[src/rtl/bcd_count_ctrl_pkg.sv]
// Shared types and helpers for the BCD count controller.
package bcd_ctrl_pkg;

    typedef enum logic [1:0] {
        ST_IDLE  = 2'd0,
        ST_RUN   = 2'd1,
        ST_PAUSE = 2'd2,
        ST_DONE  = 2'd3
    } state_t;

    localparam logic [3:0] BCD_MAX = 4'd9;

    // Non-BCD nibbles saturate to 9 so a digit register never holds A..F.
    function automatic logic [3:0] bcd_clamp(input logic [3:0] digit);
        return (digit > BCD_MAX) ? BCD_MAX : digit;
    endfunction

endpackage

[src/rtl/bcd_count_ctrl_if.sv]
// Control/status bundle between host logic and the BCD count controller.
interface bcd_count_ctrl_if #(
    parameter int NUM_DIGITS = 2
) ();
    logic                    start;
    logic                    stop;
    logic                    clear;
    logic                    load;
    logic [4*NUM_DIGITS-1:0] load_val;
    logic [4*NUM_DIGITS-1:0] limit;
    logic [4*NUM_DIGITS-1:0] count;
    logic                    running;
    logic                    done;
    logic                    tick;
    logic                    carry;

    modport master (
        output start, stop, clear, load, load_val, limit,
        input  count, running, done, tick, carry
    );

    modport slave (
        input  start, stop, clear, load, load_val, limit,
        output count, running, done, tick, carry
    );
endinterface

[src/rtl/bcd_digit.sv]
// One BCD digit register; carry_out feeds the next digit's inc_in.
module bcd_digit
    import bcd_ctrl_pkg::*;
(
    input  logic       clk,
    input  logic       rst_n,
    input  logic       inc_in,
    input  logic       clr,
    input  logic       ld,
    input  logic [3:0] ld_val,
    output logic [3:0] digit,
    output logic       carry_out
);
    logic [3:0] r_digit;

    always_ff @(posedge clk or negedge rst_n) begin
        if (!rst_n) begin
            r_digit <= 4'd0;
        end else if (clr) begin
            r_digit <= 4'd0;
        end else if (ld) begin
            r_digit <= bcd_clamp(ld_val);
        end else if (inc_in) begin
            r_digit <= (r_digit == BCD_MAX) ? 4'd0 : r_digit + 4'd1;
        end
    end

    assign digit     = r_digit;
    assign carry_out = inc_in && (r_digit == BCD_MAX);
endmodule

[src/rtl/bcd_count_ctrl.sv]
// Run-control FSM, prescaler and terminal-count compare around a BCD digit chain.
//  state    | meaning
//  ST_IDLE  | stopped, count held, load allowed
//  ST_RUN   | prescaler running, ticks increment count
//  ST_PAUSE | stopped mid-run, prescaler frozen
//  ST_DONE  | terminal count reached, count held at limit
module bcd_count_ctrl
    import bcd_ctrl_pkg::*;
#(
    parameter int NUM_DIGITS = 2,
    parameter int PRESCALE   = 4
) (
    input logic              clk,
    input logic              rst_n,
    bcd_count_ctrl_if.slave  ctrl_if
);
    localparam int CW = 4 * NUM_DIGITS;
    localparam int PW = (PRESCALE > 1) ? $clog2(PRESCALE) : 1;
    localparam logic [PW-1:0] PRE_LAST = PW'(PRESCALE - 1);

    state_t          r_state, w_state_nxt;
    logic [PW-1:0]   r_pre, w_pre_nxt;
    logic            r_running, r_done, r_tick, r_carry;
    logic            w_tick_ev, w_term, w_clr_cnt, w_ld_cnt;
    logic [NUM_DIGITS:0] w_chain;
    logic [CW-1:0]   w_count, w_inc_val;

    assign w_tick_ev  = (r_state == ST_RUN) && (r_pre == PRE_LAST) && !ctrl_if.clear;
    assign w_chain[0] = w_tick_ev;

    genvar g;
    generate
        for (g = 0; g < NUM_DIGITS; g++) begin : g_digit
            bcd_digit u_digit (
                .clk       (clk),
                .rst_n     (rst_n),
                .inc_in    (w_chain[g]),
                .clr       (w_clr_cnt),
                .ld        (w_ld_cnt),
                .ld_val    (ctrl_if.load_val[4*g +: 4]),
                .digit     (w_count[4*g +: 4]),
                .carry_out (w_chain[g+1])
            );
            // Value the chain will hold after this edge, used for the limit match.
            assign w_inc_val[4*g +: 4] = !w_chain[g] ? w_count[4*g +: 4] :
                                         (w_count[4*g +: 4] == BCD_MAX) ? 4'd0 :
                                         w_count[4*g +: 4] + 4'd1;
        end
    endgenerate

    assign w_term = w_tick_ev && (ctrl_if.limit != '0) && (w_inc_val == ctrl_if.limit);

    always_ff @(posedge clk or negedge rst_n) begin
        if (!rst_n) begin
            r_state   <= ST_IDLE;
            r_pre     <= '0;
            r_running <= 1'b0;
            r_done    <= 1'b0;
            r_tick    <= 1'b0;
            r_carry   <= 1'b0;
        end else begin
            r_state   <= w_state_nxt;
            r_pre     <= w_pre_nxt;
            r_running <= (w_state_nxt == ST_RUN);
            r_done    <= (w_state_nxt == ST_DONE);
            r_tick    <= w_tick_ev;
            r_carry   <= w_chain[NUM_DIGITS];
        end
    end

    always_comb begin
        w_state_nxt = r_state;
        w_pre_nxt   = r_pre;
        w_clr_cnt   = 1'b0;
        w_ld_cnt    = 1'b0;
        if (ctrl_if.clear) begin
            w_state_nxt = ST_IDLE;
            w_pre_nxt   = '0;
            w_clr_cnt   = 1'b1;
        end else begin
            case (r_state)
                ST_IDLE: begin
                    if (ctrl_if.load) begin
                        w_ld_cnt = 1'b1;
                    end else if (ctrl_if.start && !ctrl_if.stop) begin
                        w_state_nxt = ST_RUN;
                    end
                end
                ST_RUN: begin
                    w_pre_nxt = (r_pre == PRE_LAST) ? '0 : r_pre + PW'(1);
                    if (w_term) begin
                        w_state_nxt = ST_DONE;
                    end else if (ctrl_if.stop) begin
                        w_state_nxt = ST_PAUSE;
                    end
                end
                ST_PAUSE: begin
                    if (ctrl_if.load) begin
                        w_ld_cnt    = 1'b1;
                        w_state_nxt = ST_IDLE;
                    end else if (ctrl_if.start && !ctrl_if.stop) begin
                        w_state_nxt = ST_RUN;
                    end
                end
                ST_DONE: begin
                    if (ctrl_if.load) begin
                        w_ld_cnt    = 1'b1;
                        w_state_nxt = ST_IDLE;
                    end else if (ctrl_if.start && !ctrl_if.stop) begin
                        w_clr_cnt   = 1'b1;
                        w_pre_nxt   = '0;
                        w_state_nxt = ST_RUN;
                    end
                end
                default: w_state_nxt = ST_IDLE;
            endcase
        end
    end

    assign ctrl_if.count   = w_count;
    assign ctrl_if.running = r_running;
    assign ctrl_if.done    = r_done;
    assign ctrl_if.tick    = r_tick;
    assign ctrl_if.carry   = r_carry;
endmodule

[src/flat_wrapper.sv]
// flat-port wrapper written by rule: the top's interface ports become plain ports
module bcd_count_ctrl_flat import bcd_ctrl_pkg::*;
#(
    parameter int NUM_DIGITS = 2,
    parameter int PRESCALE   = 4
)
  (clk, rst_n, ctrl_if_start, ctrl_if_stop, ctrl_if_clear, ctrl_if_load, ctrl_if_load_val, ctrl_if_limit, ctrl_if_count, ctrl_if_running, ctrl_if_done, ctrl_if_tick, ctrl_if_carry);
  bcd_count_ctrl_if #(.NUM_DIGITS(NUM_DIGITS)) ctrl_if_i ();
  input logic clk;
  input logic rst_n;
  input wire logic [$bits(ctrl_if_i.start)-1:0] ctrl_if_start;
  input wire logic [$bits(ctrl_if_i.stop)-1:0] ctrl_if_stop;
  input wire logic [$bits(ctrl_if_i.clear)-1:0] ctrl_if_clear;
  input wire logic [$bits(ctrl_if_i.load)-1:0] ctrl_if_load;
  input wire logic [$bits(ctrl_if_i.load_val)-1:0] ctrl_if_load_val;
  input wire logic [$bits(ctrl_if_i.limit)-1:0] ctrl_if_limit;
  output wire logic [$bits(ctrl_if_i.count)-1:0] ctrl_if_count;
  output wire logic [$bits(ctrl_if_i.running)-1:0] ctrl_if_running;
  output wire logic [$bits(ctrl_if_i.done)-1:0] ctrl_if_done;
  output wire logic [$bits(ctrl_if_i.tick)-1:0] ctrl_if_tick;
  output wire logic [$bits(ctrl_if_i.carry)-1:0] ctrl_if_carry;
  assign ctrl_if_i.start = ctrl_if_start;
  assign ctrl_if_i.stop = ctrl_if_stop;
  assign ctrl_if_i.clear = ctrl_if_clear;
  assign ctrl_if_i.load = ctrl_if_load;
  assign ctrl_if_i.load_val = ctrl_if_load_val;
  assign ctrl_if_i.limit = ctrl_if_limit;
  assign ctrl_if_count = ctrl_if_i.count;
  assign ctrl_if_running = ctrl_if_i.running;
  assign ctrl_if_done = ctrl_if_i.done;
  assign ctrl_if_tick = ctrl_if_i.tick;
  assign ctrl_if_carry = ctrl_if_i.carry;
  bcd_count_ctrl #(.NUM_DIGITS(NUM_DIGITS), .PRESCALE(PRESCALE)) u_core (.clk(clk), .rst_n(rst_n), .ctrl_if(ctrl_if_i));
endmodule
[config.mk]
export PLATFORM = asap7
export DESIGN_NAME = bcd_count_ctrl_flat
export DESIGN_NICKNAME = d
export VERILOG_FILES = /design/src/rtl/bcd_count_ctrl_pkg.sv /design/src/rtl/bcd_count_ctrl_if.sv /design/src/rtl/bcd_digit.sv /design/src/rtl/bcd_count_ctrl.sv /design/src/flat_wrapper.sv
export SDC_FILE = /design/constraint.sdc
export NUM_CORES = 1
export LEC_CHECK = 0
export BUFFER_PORTS_ARGS = -buffer_cell BUFx4_ASAP7_75t_R
export CORE_MARGIN = 1.2
export CORE_UTILIZATION = 45
export CORNER = BC
export DETAILED_ROUTE_END_ITERATION = 6
export GPL_ROUTABILITY_DRIVEN = 0
export GPL_TIMING_DRIVEN = 0
export PLACE_DENSITY_LB_ADDON = 0.25
export SYNTH_ARGS = -nofsm -noshare
export SYNTH_HDL_FRONTEND = slang
export SYNTH_SLANG_ARGS = --single-unit
[constraint.sdc]
# times in ps, capacitances in fF
create_clock -name clk -period 260 [get_ports clk]
set_clock_uncertainty 20 [all_clocks]
set_input_delay 52 -clock clk [delete_from_list [all_inputs] [get_ports clk]]
set_output_delay 52 -clock clk [all_outputs]
set_load 0.5 [all_outputs]
# After elaboration in Yosys (flattened, before gate mapping)
# Index checks and enable logic that the tools add are counted.
# op_classes
muxes	29
n_reduce_logical	15
magnitude_cmp	2
add_sub_neg	3
eq_ne	11
# op_table
operator	count
$mux 4	10
$mux 2	10
$add 4x1->4 const B	2
$eq 2x2->1 const B	4
$eq 4x4->1 const B	2
$eq 8x8->1	1
$gt 4x4->1 const B	2
$reduce_bool 8->1	1
$logic_and 1x1->1	7
$mux 1	7
$pmux 2 s3	1
$eq 2x1->1 const B	2
$pmux 2 s2	1
$ne 3x2->1 const B	1
$ne 3x3->1 const B	1
$reduce_and 3->1	1
$reduce_bool 3->1	1
$reduce_or 3->1	1
$add 2x1->2 const B	1
$logic_not 1->1	2
$logic_not 2->1	1
$reduce_or 2->1	1
# word_totals
out_inout_bits	12
in_bits	22
reg_bits	16
elab_cells	68

# Logic depth before layout (Yosys ltp)
# Gate-level depths: netlist (run 1).
# logic_depth
depth_word	11
mapped_depth	8
mapped_depth_nobuf	7

# Hierarchy
# Synthesis (run 1) repeated with hierarchy kept, for this count alone.
# hier_totals
hier_cells	172
area_unflattened_um2	20.791
# modules_own_cells
mod	seq_area_each_um2	instances	area_each_um2	cells_each
bcd_count_ctrl	3.033	1	11.577	97
bcd_digit at u_core.g_digit[1].u_digit	1.516	1	4.622	38
bcd_digit at u_core.g_digit[0].u_digit	1.516	1	4.593	37

# Least setup slack after synthesis (run 1)
# Ideal clock, no wire load.
# synth_timing
path_type	register -> register
start	register u_core.r_pre[0]
end	register u_core.r_state[1]
setup_ps	15.1
synth_period_minus_slack_ps	273.7
required_ps	224.9
slack_ps	-13.7
n_path_buf	0
arrival_ps	238.6
stages_incl_launch_ff	8
cell_sequence	DFFASRHQNx1 OR4x1 OR3x2 OR3x2 XNOR2x1 XOR2x2 OR5x2 AOI21x1
# synth_between
elab_chain_cells	10
word_cells_on_any_way	12
classes_between	eq/ne: 2; mux: 5; reduce/logical: 5
# synth_rtl
item	line	source
start: declaration	bcd_count_ctrl.sv:22	logic [PW-1:0] r_pre, w_pre_nxt;
start signal: assignment	bcd_count_ctrl.sv:63	r_pre <= w_pre_nxt;
$eq 2x2->1 *	bcd_count_ctrl.sv:28	assign w_tick_ev = (r_state == ST_RUN) && (r_pre == PRE_LAST) && !ctrl_if.clear;
$logic_and 1x1->1 * (2 in series)	bcd_count_ctrl.sv:28	
$logic_and 1x1->1	bcd_digit.sv:29	assign carry_out = inc_in && (r_digit == BCD_MAX);
$mux 4	bcd_count_ctrl.sv:45	assign w_inc_val[4*g +: 4] = !w_chain[g] ? w_count[4*g +: 4] :
$eq 8x8->1	bcd_count_ctrl.sv:51	assign w_term = w_tick_ev && (ctrl_if.limit != '0) && (w_inc_val == ctrl_if.limit);
$logic_and 1x1->1 *	bcd_count_ctrl.sv:51	
$mux 2 *	bcd_count_ctrl.sv:91	if (w_term) begin
$pmux 2 s3 *	bcd_count_ctrl.sv:81	case (r_state)
$mux 2 *	bcd_count_ctrl.sv:76	if (ctrl_if.clear) begin
named net u_core.w_state_nxt[1]	bcd_count_ctrl.sv:21	state_t r_state, w_state_nxt;
end signal: assignment	bcd_count_ctrl.sv:62	r_state <= w_state_nxt;
end: declaration	bcd_count_ctrl.sv:21	
# The timed path passes the listed nets; every way through them passes the cells marked *.
# A chain may end at the register's enable or synchronous reset.

# Final worst setup path (run 1)
# layout_timing
start	register u_core.g_digit[0].u_digit.r_digit[0]
end	register u_core.r_state[1]
# layout_between
elab_chain_cells	8
word_cells_on_any_way	11
classes_between	add/sub: 1; eq/ne: 2; mux: 6; reduce/logical: 2
# layout_rtl
item	line	source
start: declaration	bcd_digit.sv:14	logic [3:0] r_digit;
start signal: assignment	bcd_digit.sv:22	r_digit <= bcd_clamp(ld_val);
start signal: assignment	bcd_digit.sv:24	r_digit <= (r_digit == BCD_MAX) ? 4'd0 : r_digit + 4'd1;
$add 4x1->4 / $eq 4x4->1 (equally long branches)	bcd_count_ctrl.sv:47, bcd_digit.sv:29, bcd_count_ctrl.sv:46	
$mux 4 / $logic_and 1x1->1 (equally long branches)	bcd_count_ctrl.sv:46, bcd_digit.sv:29	
$mux 4	bcd_count_ctrl.sv:45	
$eq 8x8->1 *	bcd_count_ctrl.sv:51	
$logic_and 1x1->1 *	bcd_count_ctrl.sv:51	
$mux 2 *	bcd_count_ctrl.sv:91	
$pmux 2 s3 *	bcd_count_ctrl.sv:81	
$mux 2 *	bcd_count_ctrl.sv:76	
named net u_core.w_state_nxt[1]	bcd_count_ctrl.sv:21	
# Marks and branches as above.

==> results of run 1 <==
## power groups by stage
stage               Clock, mW  Sequential [mW]  Combinational, mW
finish                 0.0628           0.0640             0.0703
global route           0.0660           0.0642             0.0735
CTS                    0.0634           0.0639             0.0692
detailed placement          0           0.0670             0.0637
global placement            0           0.0668             0.0628
floorplan                   0           0.0663             0.0394
## critical path, cell delays in order, from the launching register on
cell,delay (ps)
DFFASRHQNx1,46
BUFx3,19
OR4x1,26
OR4x1,31
XNOR2x1,14
XNOR2x2,26
OR4x1,25
OR5x2,42
AOI21x1,11
## metrics by stage
stage          instance area (µm²)  total power, mW  util [%]  TNS [ps]  std cells
3_5_place_dp                 24.01           0.1306     60.69    -175.7        243
6_report                     25.76           0.1970     65.11    -60.02        262
4_1_cts                      25.50           0.1965     64.44    -52.88        259
3_3_place_gp                 24.01           0.1297     60.69    -172.7        243
2_1_floorplan                19.30           0.1058         -    -47.21        164
5_1_grt                      25.76           0.2037     65.11    -81.31        262
## synthesized netlist by cell type (3+ instances only)
master	n
AND2x2	9
AND3x1	10
AND4x1	3
AO21x1	11
AOI21x1	4
DFFASRHQNx1	16
INVx1	23
NAND2x1	6
NOR2x1	4
OA211x2	6
OA21x2	9
OR3x1	9
OR4x1	8
XNOR2x1	3
XNOR2x2	3
## how the worst max path moves through the flow
| stage | to | cells past startpoint |
|---|---|---|
| final | u_core.r_state[1] | 8 |
| after global routing | u_core.r_state[0] | 8 |
| after CTS | u_core.ctrl_if.running | 8 |
| after detailed placement | u_core.r_state[1] | 8 |
| after global placement | u_core.r_state[0] | 8 |
| after floorplan | u_core.r_state[0] | 7 |
## logic make-up after synthesis
| family | count (synthesis) | share of synthesized area [%] |
|---|---|---|
| compound gates | 37 | 22.60 |
| xor+xnor | 8 | 7.115 |
| buf+inv | 27 | 6.802 |
| flops | 16 | 32.53 |
| other cells | 1 | 0.2346 |
| simple gates | 60 | 30.73 |
## area by class of cell
type                    instances  area share [%]
well taps                      46           5.207
clock buffers                   4           1.528
tie cells                      16           2.716
flip-flops and latches         16           23.54
plain buffers                   2          0.5659
repair buffers                 48           18.34
inverters                      25           4.358
multi-input cells             105           43.75
## flip-flops by register name, summed over array words and instances, names as in the netlist
register and cells:
u_core.g_digit.u_digit.digit 8, u_core.r_pre 2, u_core.r_state 2, u_core.ctrl_if.carry 1
u_core.ctrl_if.done 1, u_core.ctrl_if.running 1, u_core.ctrl_if.tick 1
## repair_timing
action,CTS,global route
pin swaps,6,3
setup buffers,11,3
endpoints found under the hold margin,2,0
hold buffers,1,0
resized for setup,1,0
setup endpoints to repair,4,4
## routing by layer
metal  global-route usage (%)  vias to the layer above
M1                          -                      640
M2                      14.52                      849
M3                      13.63                      123
M4                      1.481                       16
M5                      2.758                        0
M6                          0                        0
M7                          0                        -
==> results.sh, run 1 <==
export IMPL_seq_power_share_pct=32.5
export IMPL_reg2reg_to="u_core.r_state[1]"
export IMPL_die_w_um=8.837
export IMPL_synth_top_cell_by_area="DFFASRHQNx1"
export IMPL_hold_class="input pin to register"
export IMPL_min_period_ps=275.7
export IMPL_via_per_inst=6.214
export IMPL_cp_max_fo=4
export IMPL_clkPwrFrac_pct=31.9
export IMPL_syn_inst=149
export IMPL_r2r_slack_ps=-16
export IMPL_violations="setup timing"
export IMPL_hp_start="ctrl_if_clear"
export IMPL_slew_viol_final=0
export IMPL_dieHeight_um=8.837
export IMPL_end_kind="register"
export IMPL_clock_fmax_mhz=3628
export IMPL_swShare_pct=32.98
export IMPL_synth_top_area_share_pct=32.53
export IMPL_highest_layer="M5"
export IMPL_track_usage_pct=6.674
export IMPL_m4_length_um=44
export IMPL_die_area_um2=78.09
export IMPL_rsz0062_at_grt="true"
export IMPL_vias=1628
export IMPL_grt_pass1_wl_um=673
export IMPL_dp_hpwl_um=327.8
export IMPL_cts_tree="done"
export IMPL_synth_flop_cell="DFFASRHQNx1"
export IMPL_grt_overflow_total=0
export IMPL_dr_wl_m3_um=196
export IMPL_n_antenna_cell=0
export IMPL_n_fill_cell=226
export IMPL_switchingPower_mw=0.06498
export IMPL_start_kind="register"
export IMPL_cap_violations=0
export IMPL_drt_wl_total_um=416
export IMPL_wl_per_cell_um=1.588
export IMPL_syn_avg_cell_area_um2=0.1252
export IMPL_critPathKind="register to register"
export IMPL_route_detailed_drc=0
export IMPL_grt_pass1_vias=1545
export IMPL_fin_nets=239
export IMPL_rows=23
export IMPL_power_internal_mw=0.1321
export IMPL_m2_length_um=155
export IMPL_irDropWorstVdd_mv=2.581
export IMPL_ys_seq_area_share_pct=32.53
export IMPL_grt_max_degree=17
export IMPL_synth_cell_types=35
export IMPL_dr_first_iter_drc_count=18
export IMPL_multi_input_area_um2=11.27
export IMPL_p_per_area_mw_per_mm2=7648
export IMPL_ys_async_sr_fraction_pct=100.0
export IMPL_slew_limit_headroom_pct=84.74
export IMPL_synth_warnings=1
export IMPL_root_buffer="BUFx2"
export IMPL_status="finished, violations left"
export IMPL_num_io_pins=34
export IMPL_synth_seq_cells=16
export IMPL_drtAntennaViolNets=0
export IMPL_syn_cell_area_um2=18.65
export IMPL_worst_hold_path_num_cells=2
export IMPL_layout_commonest_cell="BUFx4"
export IMPL_drtPass1Iterations=3
export IMPL_whs_ps=9.650
export IMPL_clockBufferDepth=2
export IMPL_layout_setup_ws_ps=-15.66
export IMPL_area_delta_synth_final_pct=38.15
export IMPL_layout_drive_gt1_share_pct=43.98
export IMPL_cts_buffers=3
export IMPL_period_share_pct=106.0
export IMPL_cts_clk_slew_worst_paths_ps=21
export IMPL_crit_start="u_core.g_digit[0].u_digit.digit[0]"
export IMPL_setup_viol=4
export IMPL_tightest_slew_ps=48.83
export IMPL_fp_coreArea_um2=39.57
export IMPL_ctsHtreeMaxLevel=1
export IMPL_min_to="u_core.r_state[1]"
export IMPL_hold_viol_final=0
export IMPL_worst_endpoint_arrival_ps=275
export IMPL_post_place_ws_ps=-44.30
export IMPL_power_frac_comb_pct=35.7
export IMPL_clkLatencyLatePin_ps=33
export IMPL_crit_required_ps=260
export IMPL_io_buffer_count=33
export IMPL_clock_sinks=16
export IMPL_p_leak_nw=15.88
export IMPL_seq_area_um2=6.065
export IMPL_initial_core_util_pct=47.13
export IMPL_rr_worst_depth=8
export IMPL_layout_common_cells="33 x BUFx4, 23 x INVx1, 16 x DFFASRHQNx1, 16 x TIEHIx1, 13 x BUFx3"
export IMPL_r2r_start="u_core.g_digit[0].u_digit.digit[0]"
export IMPL_netlist_top_cells_area="DFFASRHQNx1 33%, INVx1 5.4%, AO21x1 5.2%"
No activity file was read; power rests on OpenSTA's default activity.
==> run 2, diff against run 1 <==
--- a/config.mk
+++ b/config.mk
@@ -7,11 +7,12 @@
 export LEC_CHECK = 0
 export BUFFER_PORTS_ARGS = -buffer_cell BUFx4_ASAP7_75t_R
 export CORE_MARGIN = 1.2
-export CORE_UTILIZATION = 45
+export CORE_UTILIZATION = 49
 export CORNER = BC
 export DETAILED_ROUTE_END_ITERATION = 6
 export GPL_ROUTABILITY_DRIVEN = 0
 export GPL_TIMING_DRIVEN = 0
+export MAX_ROUTING_LAYER = M5
 export PLACE_DENSITY_LB_ADDON = 0.25
 export SYNTH_ARGS = -nofsm -noshare
 export SYNTH_HDL_FRONTEND = slang
==> run 2 against run 1 <==
Effect of this change:
- the flow still finishes with violations (setup timing)
- count of clock-buffer cells in the layout unchanged
- wire length up 4.1%
- hold slack worse by 0.053 ps
- via count up 0.98%
- global-route usage up 2.7 points
- clock power about the same
- sequential power about the same
- cell count up 0.38%
- worst setup slack better by 0.30 ps
- first-iteration DRC count up 11%
- flip-flop and latch count unchanged
- critical path type unchanged
- critical endpoint is now u_core.r_state[0]
==> results.sh, run 2 (synthesized netlist as in run 1, its figures left out) <==
export IMPL_io_buffer_count=33
export IMPL_grt_pass1_wl_um=705
export IMPL_hold_class="input pin to register"
export IMPL_crit_required_ps=260
export IMPL_dr_first_iter_drc_count=20
export IMPL_via_per_inst=6.251
export IMPL_clock_sinks=16
export IMPL_drtAntennaViolNets=0
export IMPL_cts_buffers=3
export IMPL_wl_per_cell_um=1.646
export IMPL_highest_layer="M5"
export IMPL_clockBufferDepth=2
export IMPL_dp_hpwl_um=323.8
export IMPL_hold_viol_final=0
export IMPL_clkLatencyLatePin_ps=33
export IMPL_cp_max_fo=5
export IMPL_post_place_ws_ps=-44.99
export IMPL_postLayoutCoreUtil_pct=71.52
export IMPL_setup_viol=4
export IMPL_dr_wl_m3_um=214
export IMPL_rows=22
export IMPL_cts_clk_slew_worst_paths_ps=21
export IMPL_vias=1644
export IMPL_num_io_pins=34
export IMPL_ctsHtreeMaxLevel=1
export IMPL_stdcell_count=263
export IMPL_grt_max_degree=17
export IMPL_root_buffer="BUFx2"
export IMPL_largest_reg_flops=8
export IMPL_layout_setup_ws_ps=-15.35
export IMPL_route_detailed_drc=0
export IMPL_cap_violations=0
export IMPL_period_share_pct=105.9
export IMPL_fp_coreArea_um2=36.25
export IMPL_violations="setup timing"
export IMPL_drt_wl_total_um=433
export IMPL_slew_viol_final=0
export IMPL_stdcell_area_um2=25.92
export IMPL_min_period_ps=275.4
export IMPL_r2r_slack_ps=-15
export IMPL_slew_limit_headroom_pct=85.37
export IMPL_start_kind="register"
export IMPL_drtPass1Iterations=3
export IMPL_layout_commonest_cell="BUFx4"
export IMPL_rsz0062_at_grt="true"
export IMPL_layout_drive_gt1_share_pct=44.75
export IMPL_worst_endpoint_arrival_ps=275
export IMPL_die_area_um2=73.43
export IMPL_initial_core_util_pct=51.45
export IMPL_n_antenna_cell=0
export IMPL_n_fill_cell=194
export IMPL_m2_length_um=165
export IMPL_cts_tree="done"
export IMPL_fin_nets=242
export IMPL_end_kind="register"
export IMPL_die_w_um=8.569
export IMPL_grt_pass1_vias=1605
export IMPL_critPathKind="register to register"
export IMPL_tightest_slew_ps=46.83
export IMPL_grt_overflow_total=0
export IMPL_track_usage_pct=9.343
export IMPL_area_delta_synth_final_pct=39.01
export IMPL_clock_fmax_mhz=3632
export IMPL_p_leak_nw=16.05
export IMPL_dpl_cell_count=241
export IMPL_power_mw=0.1985
export IMPL_m4_length_um=41
export IMPL_dieHeight_um=8.569
export IMPL_status="finished, violations left"
export IMPL_layout_common_cells="33 x BUFx4, 23 x INVx1, 16 x BUFx3, 16 x DFFASRHQNx1, 16 x TIEHIx1"
export IMPL_place_area_um2=23.95
export IMPL_irDropWorstVdd_mv=2.310
export IMPL_p_per_area_mw_per_mm2=7658
[run 2: changes by cell type in the layout (fill, tap and decap cells not counted), sizes merged]
cell / previous run / this run
BUF: 54 / 56
OR3: 11 / 12
[run 2: path summary, 6_finish.rpt]
kind | endpoint | cells after the start | start
setup reg to reg | u_core.r_state[0] | 7 | u_core.g_digit[0].u_digit.digit[0]
min in group asynchronous | u_core.ctrl_if.carry | 2 | rst_n
hold / removal | u_core.r_state[1] | 2 | ctrl_if_clear
setup / recovery | u_core.r_state[0] | 7 | u_core.g_digit[0].u_digit.digit[0]
max in group asynchronous | u_core.r_pre[1] | 2 | rst_n
hold reg to reg | u_core.ctrl_if.carry | 1 | u_core.g_digit[1].u_digit.digit[2]
[run 2: area by class of cell]
| type | instances | area [µm²] | area share (%) |
|---|---|---|---|
| multi-input cells | 106 | 11.37 | 43.87 |
| flip-flops and latches | 16 | 6.065 | 23.40 |
| repair buffers | 50 | 4.841 | 18.67 |
| well taps | 44 | 1.283 | 4.949 |
| inverters | 25 | 1.123 | 4.331 |
| tie cells | 16 | 0.6998 | 2.700 |
| clock buffers | 4 | 0.3937 | 1.519 |
| plain buffers | 2 | 0.1458 | 0.5624 |
[run 2: where the power goes]
group          leakage [nW]  switching (mW)  internal (mW)
clock                 0.283          0.0302         0.0328
combinational          14.1          0.0319         0.0398
sequential             1.64         0.00358         0.0602
total                  16.1          0.0657          0.133
[run 2: critical path, stage by stage, from the launching register on]
cell and delay (ps):
DFFASRHQNx1 49, OR4x1 38, OR3x2 33, OR3x2 29, XNOR2x1 18, XOR2x2 20
OR5x2 41, AOI21x1 11
[run 2: repair_timing]
item                       CTS  global route
hold endpoints to repair     1             0
hold buffers                 1             0
resized for setup            0             1
cloned                       1             0
setup buffers               11             5
pin swaps                    6             9
setup endpoints to repair    4             4
[run 2: routing by layer]
metal	vias up	GRT usage, %
M1	647	-
M2	877	15.84
M3	104	14.63
M4	16	1.580
M5	0	2.723
M6	0	-
M7	-	-
[run 2: metrics by stage]
stage	setup TNS, ps	hold WS, ps
after CTS	-56.96	8.853
after global placement	-169.8	32.57
after detailed placement	-179.7	33.94
after floorplan	-47.21	15.10
after global routing	-74.04	8.221
final	-55.90	9.596
==> run 3, diff against run 2 <==
--- a/config.mk
+++ b/config.mk
@@ -10,7 +10,6 @@
 export CORE_UTILIZATION = 49
 export CORNER = BC
 export DETAILED_ROUTE_END_ITERATION = 6
-export GPL_ROUTABILITY_DRIVEN = 0
 export GPL_TIMING_DRIVEN = 0
 export MAX_ROUTING_LAYER = M5
 export PLACE_DENSITY_LB_ADDON = 0.25
==> constraint.sdc (replaced) <==
# times in ps, capacitances in fF
create_clock -name clk -period 260 [get_ports clk]
set_clock_uncertainty 20 [all_clocks]
set_input_delay 26 -clock clk [delete_from_list [all_inputs] [get_ports clk]]
set_output_delay 26 -clock clk [all_outputs]
set_load 0.5 [all_outputs]
==> run 3 against run 2 <==
Effect of this change:
- the flow still finishes with violations (setup timing)
- critical endpoint is now u_core.ctrl_if.done
- combinational power rose by 2.9%
- sequential power barely moved
- cell count up 2.3%
- largest cell class unchanged
==> results.sh, run 3 (synthesized netlist as in run 1, its figures left out) <==
export IMPL_clock_sinks=16
export IMPL_cts_tree="done"
export IMPL_area_delta_synth_final_pct=41.36
export IMPL_start_kind="register"
export IMPL_hold_viol_final=0
export IMPL_drtAntennaViolNets=0
export IMPL_wl_per_cell_um=1.636
export IMPL_cts_clk_slew_worst_paths_ps=21
export IMPL_min_period_ps=275.8
export IMPL_layout_common_cells="33 x BUFx4, 23 x INVx1, 16 x BUFx3, 16 x DFFASRHQNx1, 16 x TIEHIx1"
export IMPL_initial_core_util_pct=51.45
export IMPL_critPathKind="register to register"
export IMPL_rsz0062_at_grt="true"
export IMPL_cp_cell_sequence="OR4x1 > OR3x2 > OR3x2 > XNOR2x1 > XOR2x2 > OR5x2 > AOI21x1"
export IMPL_root_buffer="BUFx2"
export IMPL_whs_ps=1.149
export IMPL_grt_pass1_vias=1625
export IMPL_gp_congestion=0.5391
export IMPL_drtPass1Iterations=4
export IMPL_layout_setup_ws_ps=-15.78
export IMPL_cpLargestDelayFamily="simple AND/OR/NAND/NOR gates"
export IMPL_clkLatencyLatePin_ps=33
export IMPL_m2_length_um=160
export IMPL_clockBufferDepth=2
export IMPL_layout_drive_gt1_share_pct=46.22
export IMPL_rows=22
export IMPL_cts_buffers=3
export IMPL_hold_class="input pin to register"
export IMPL_end_kind="register"
export IMPL_dr_wl_m3_um=219
export IMPL_power_mw=0.1999
export IMPL_grt_pass1_wl_um=709
export IMPL_cap_violations=0
export IMPL_r2r_start="u_core.g_digit[0].u_digit.digit[0]"
export IMPL_fin_nets=248
export IMPL_power_frac_comb_pct=36.9
export IMPL_via_per_inst=6.190
export IMPL_dieHeight_um=8.569
export IMPL_n_antenna_cell=0
export IMPL_io_buffer_count=33
export IMPL_grt_overflow_total=0
export IMPL_irDropWorstVdd_mv=2.397
export IMPL_m4_length_um=47
export IMPL_violations="setup timing"
export IMPL_tightest_slew_ps=51.10
export IMPL_seq_power_share_pct=31.9
export IMPL_largest_reg_flops=8
export IMPL_status="finished, violations left"
export IMPL_dp_hpwl_um=323.8
export IMPL_p_per_area_mw_per_mm2=7583
export IMPL_crit_required_ps=259
export IMPL_finalSetupTns_ps=-58.27
export IMPL_ctsHtreeMaxLevel=1
export IMPL_route_detailed_drc=0
export IMPL_layout_commonest_cell="BUFx4"
export IMPL_clock_fmax_mhz=3626
export IMPL_slew_viol_final=0
export IMPL_setup_viol=4
export IMPL_fp_coreArea_um2=36.25
export IMPL_dpl_cell_count=241
export IMPL_hp_start="ctrl_if_load_val[2]"
export IMPL_track_usage_pct=9.356
export IMPL_crit_start="u_core.g_digit[0].u_digit.digit[0]"
export IMPL_period_share_pct=106.1
export IMPL_path_buf_inv=0
export IMPL_cp_slowest_cell="DFFASRHQNx1"
export IMPL_swShare_pct=32.80
export IMPL_n_fill_cell=193
export IMPL_clkPwrFrac_pct=31.2
export IMPL_vias=1665
export IMPL_worst_endpoint_arrival_ps=275
export IMPL_die_area_um2=73.43
export IMPL_cp_max_fo=5
export IMPL_p_leak_nw=16.31
export IMPL_dr_first_iter_drc_count=28
export IMPL_die_w_um=8.569
export IMPL_stdcell_count=269
export IMPL_grt_max_degree=17
export IMPL_power_internal_mw=0.1343
export IMPL_slew_limit_headroom_pct=84.03
export IMPL_cp_common_cell="OR3x2"
export IMPL_num_io_pins=34
export IMPL_switchingPower_mw=0.06557
export IMPL_drt_wl_total_um=440
export IMPL_slowest_delay_ps=49
## run 3: area by class of cell
type                    instances  area, µm²  area share [%]
multi-input cells             106      11.37           43.14
clock buffers                   4     0.3937           1.493
tie cells                      16     0.6998           2.655
well taps                      44      1.283           4.867
plain buffers                   2     0.1458          0.5531
repair buffers                 56      5.278           20.02
inverters                      25      1.123           4.259
flip-flops and latches         16      6.065           23.01
## run 3: stage by stage
step	setup WS [ps]	utilization [%]	instance area (µm²)
floorplan	-13.18	-	19.30
global placement	-23.99	66.09	23.95
detailed placement	-26.55	66.09	23.95
CTS	-15.36	71.28	25.84
global route	-20.89	72.73	26.36
finish	-15.78	72.73	26.36
## run 3: power by group through the flow
stage	clock, mW	combinational (mW)	sequential, mW
after global placement	0	0.0627	0.0668
after floorplan	0	0.0394	0.0663
final	0.0623	0.0738	0.0638
after CTS	0.0635	0.0709	0.0639
after global routing	0.0664	0.0771	0.0640
after detailed placement	0	0.0636	0.0670
## run 3: repair_timing
action / in CTS / in global routing
resized for setup: 0 / 1
setup endpoints to repair: 4 / 4
hold buffers: 6 / 1
pin swaps: 6 / 10
hold endpoints to repair: 21 / 1
gates cloned: 1 / 0
setup buffers: 11 / 5
## run 3: path summary, 6_finish.rpt
path                            cells after the start  slack (ps)                                 end
worst max-delay path                                7         -16                 u_core.ctrl_if.done
worst min-delay path                                3           1  u_core.g_digit[0].u_digit.digit[2]
worst max register to register                      7         -16                 u_core.ctrl_if.done
worst min register to register                      1          35                u_core.ctrl_if.carry
max in group asynchronous                           3         205                     u_core.r_pre[1]
min in group asynchronous                           3           4                u_core.ctrl_if.carry
## run 3: per-layer routing
layer	part of all wire, %	vias to the layer above	track usage (%)
M5	2.7	0	2.326
M7	0	-	-
M6	0	0	-
M1	-	659	-
M3	50	111	14.92
M4	11	17	1.852
M2	36	878	15.64
## run 3: worst register-to-register path, stage by stage (launching register included)
cell and delay, ps:
DFFASRHQNx1 49, OR4x1 39, OR3x2 34, OR3x2 29
XNOR2x1 19, XOR2x2 20, OR5x2 42, AOI21x1 11
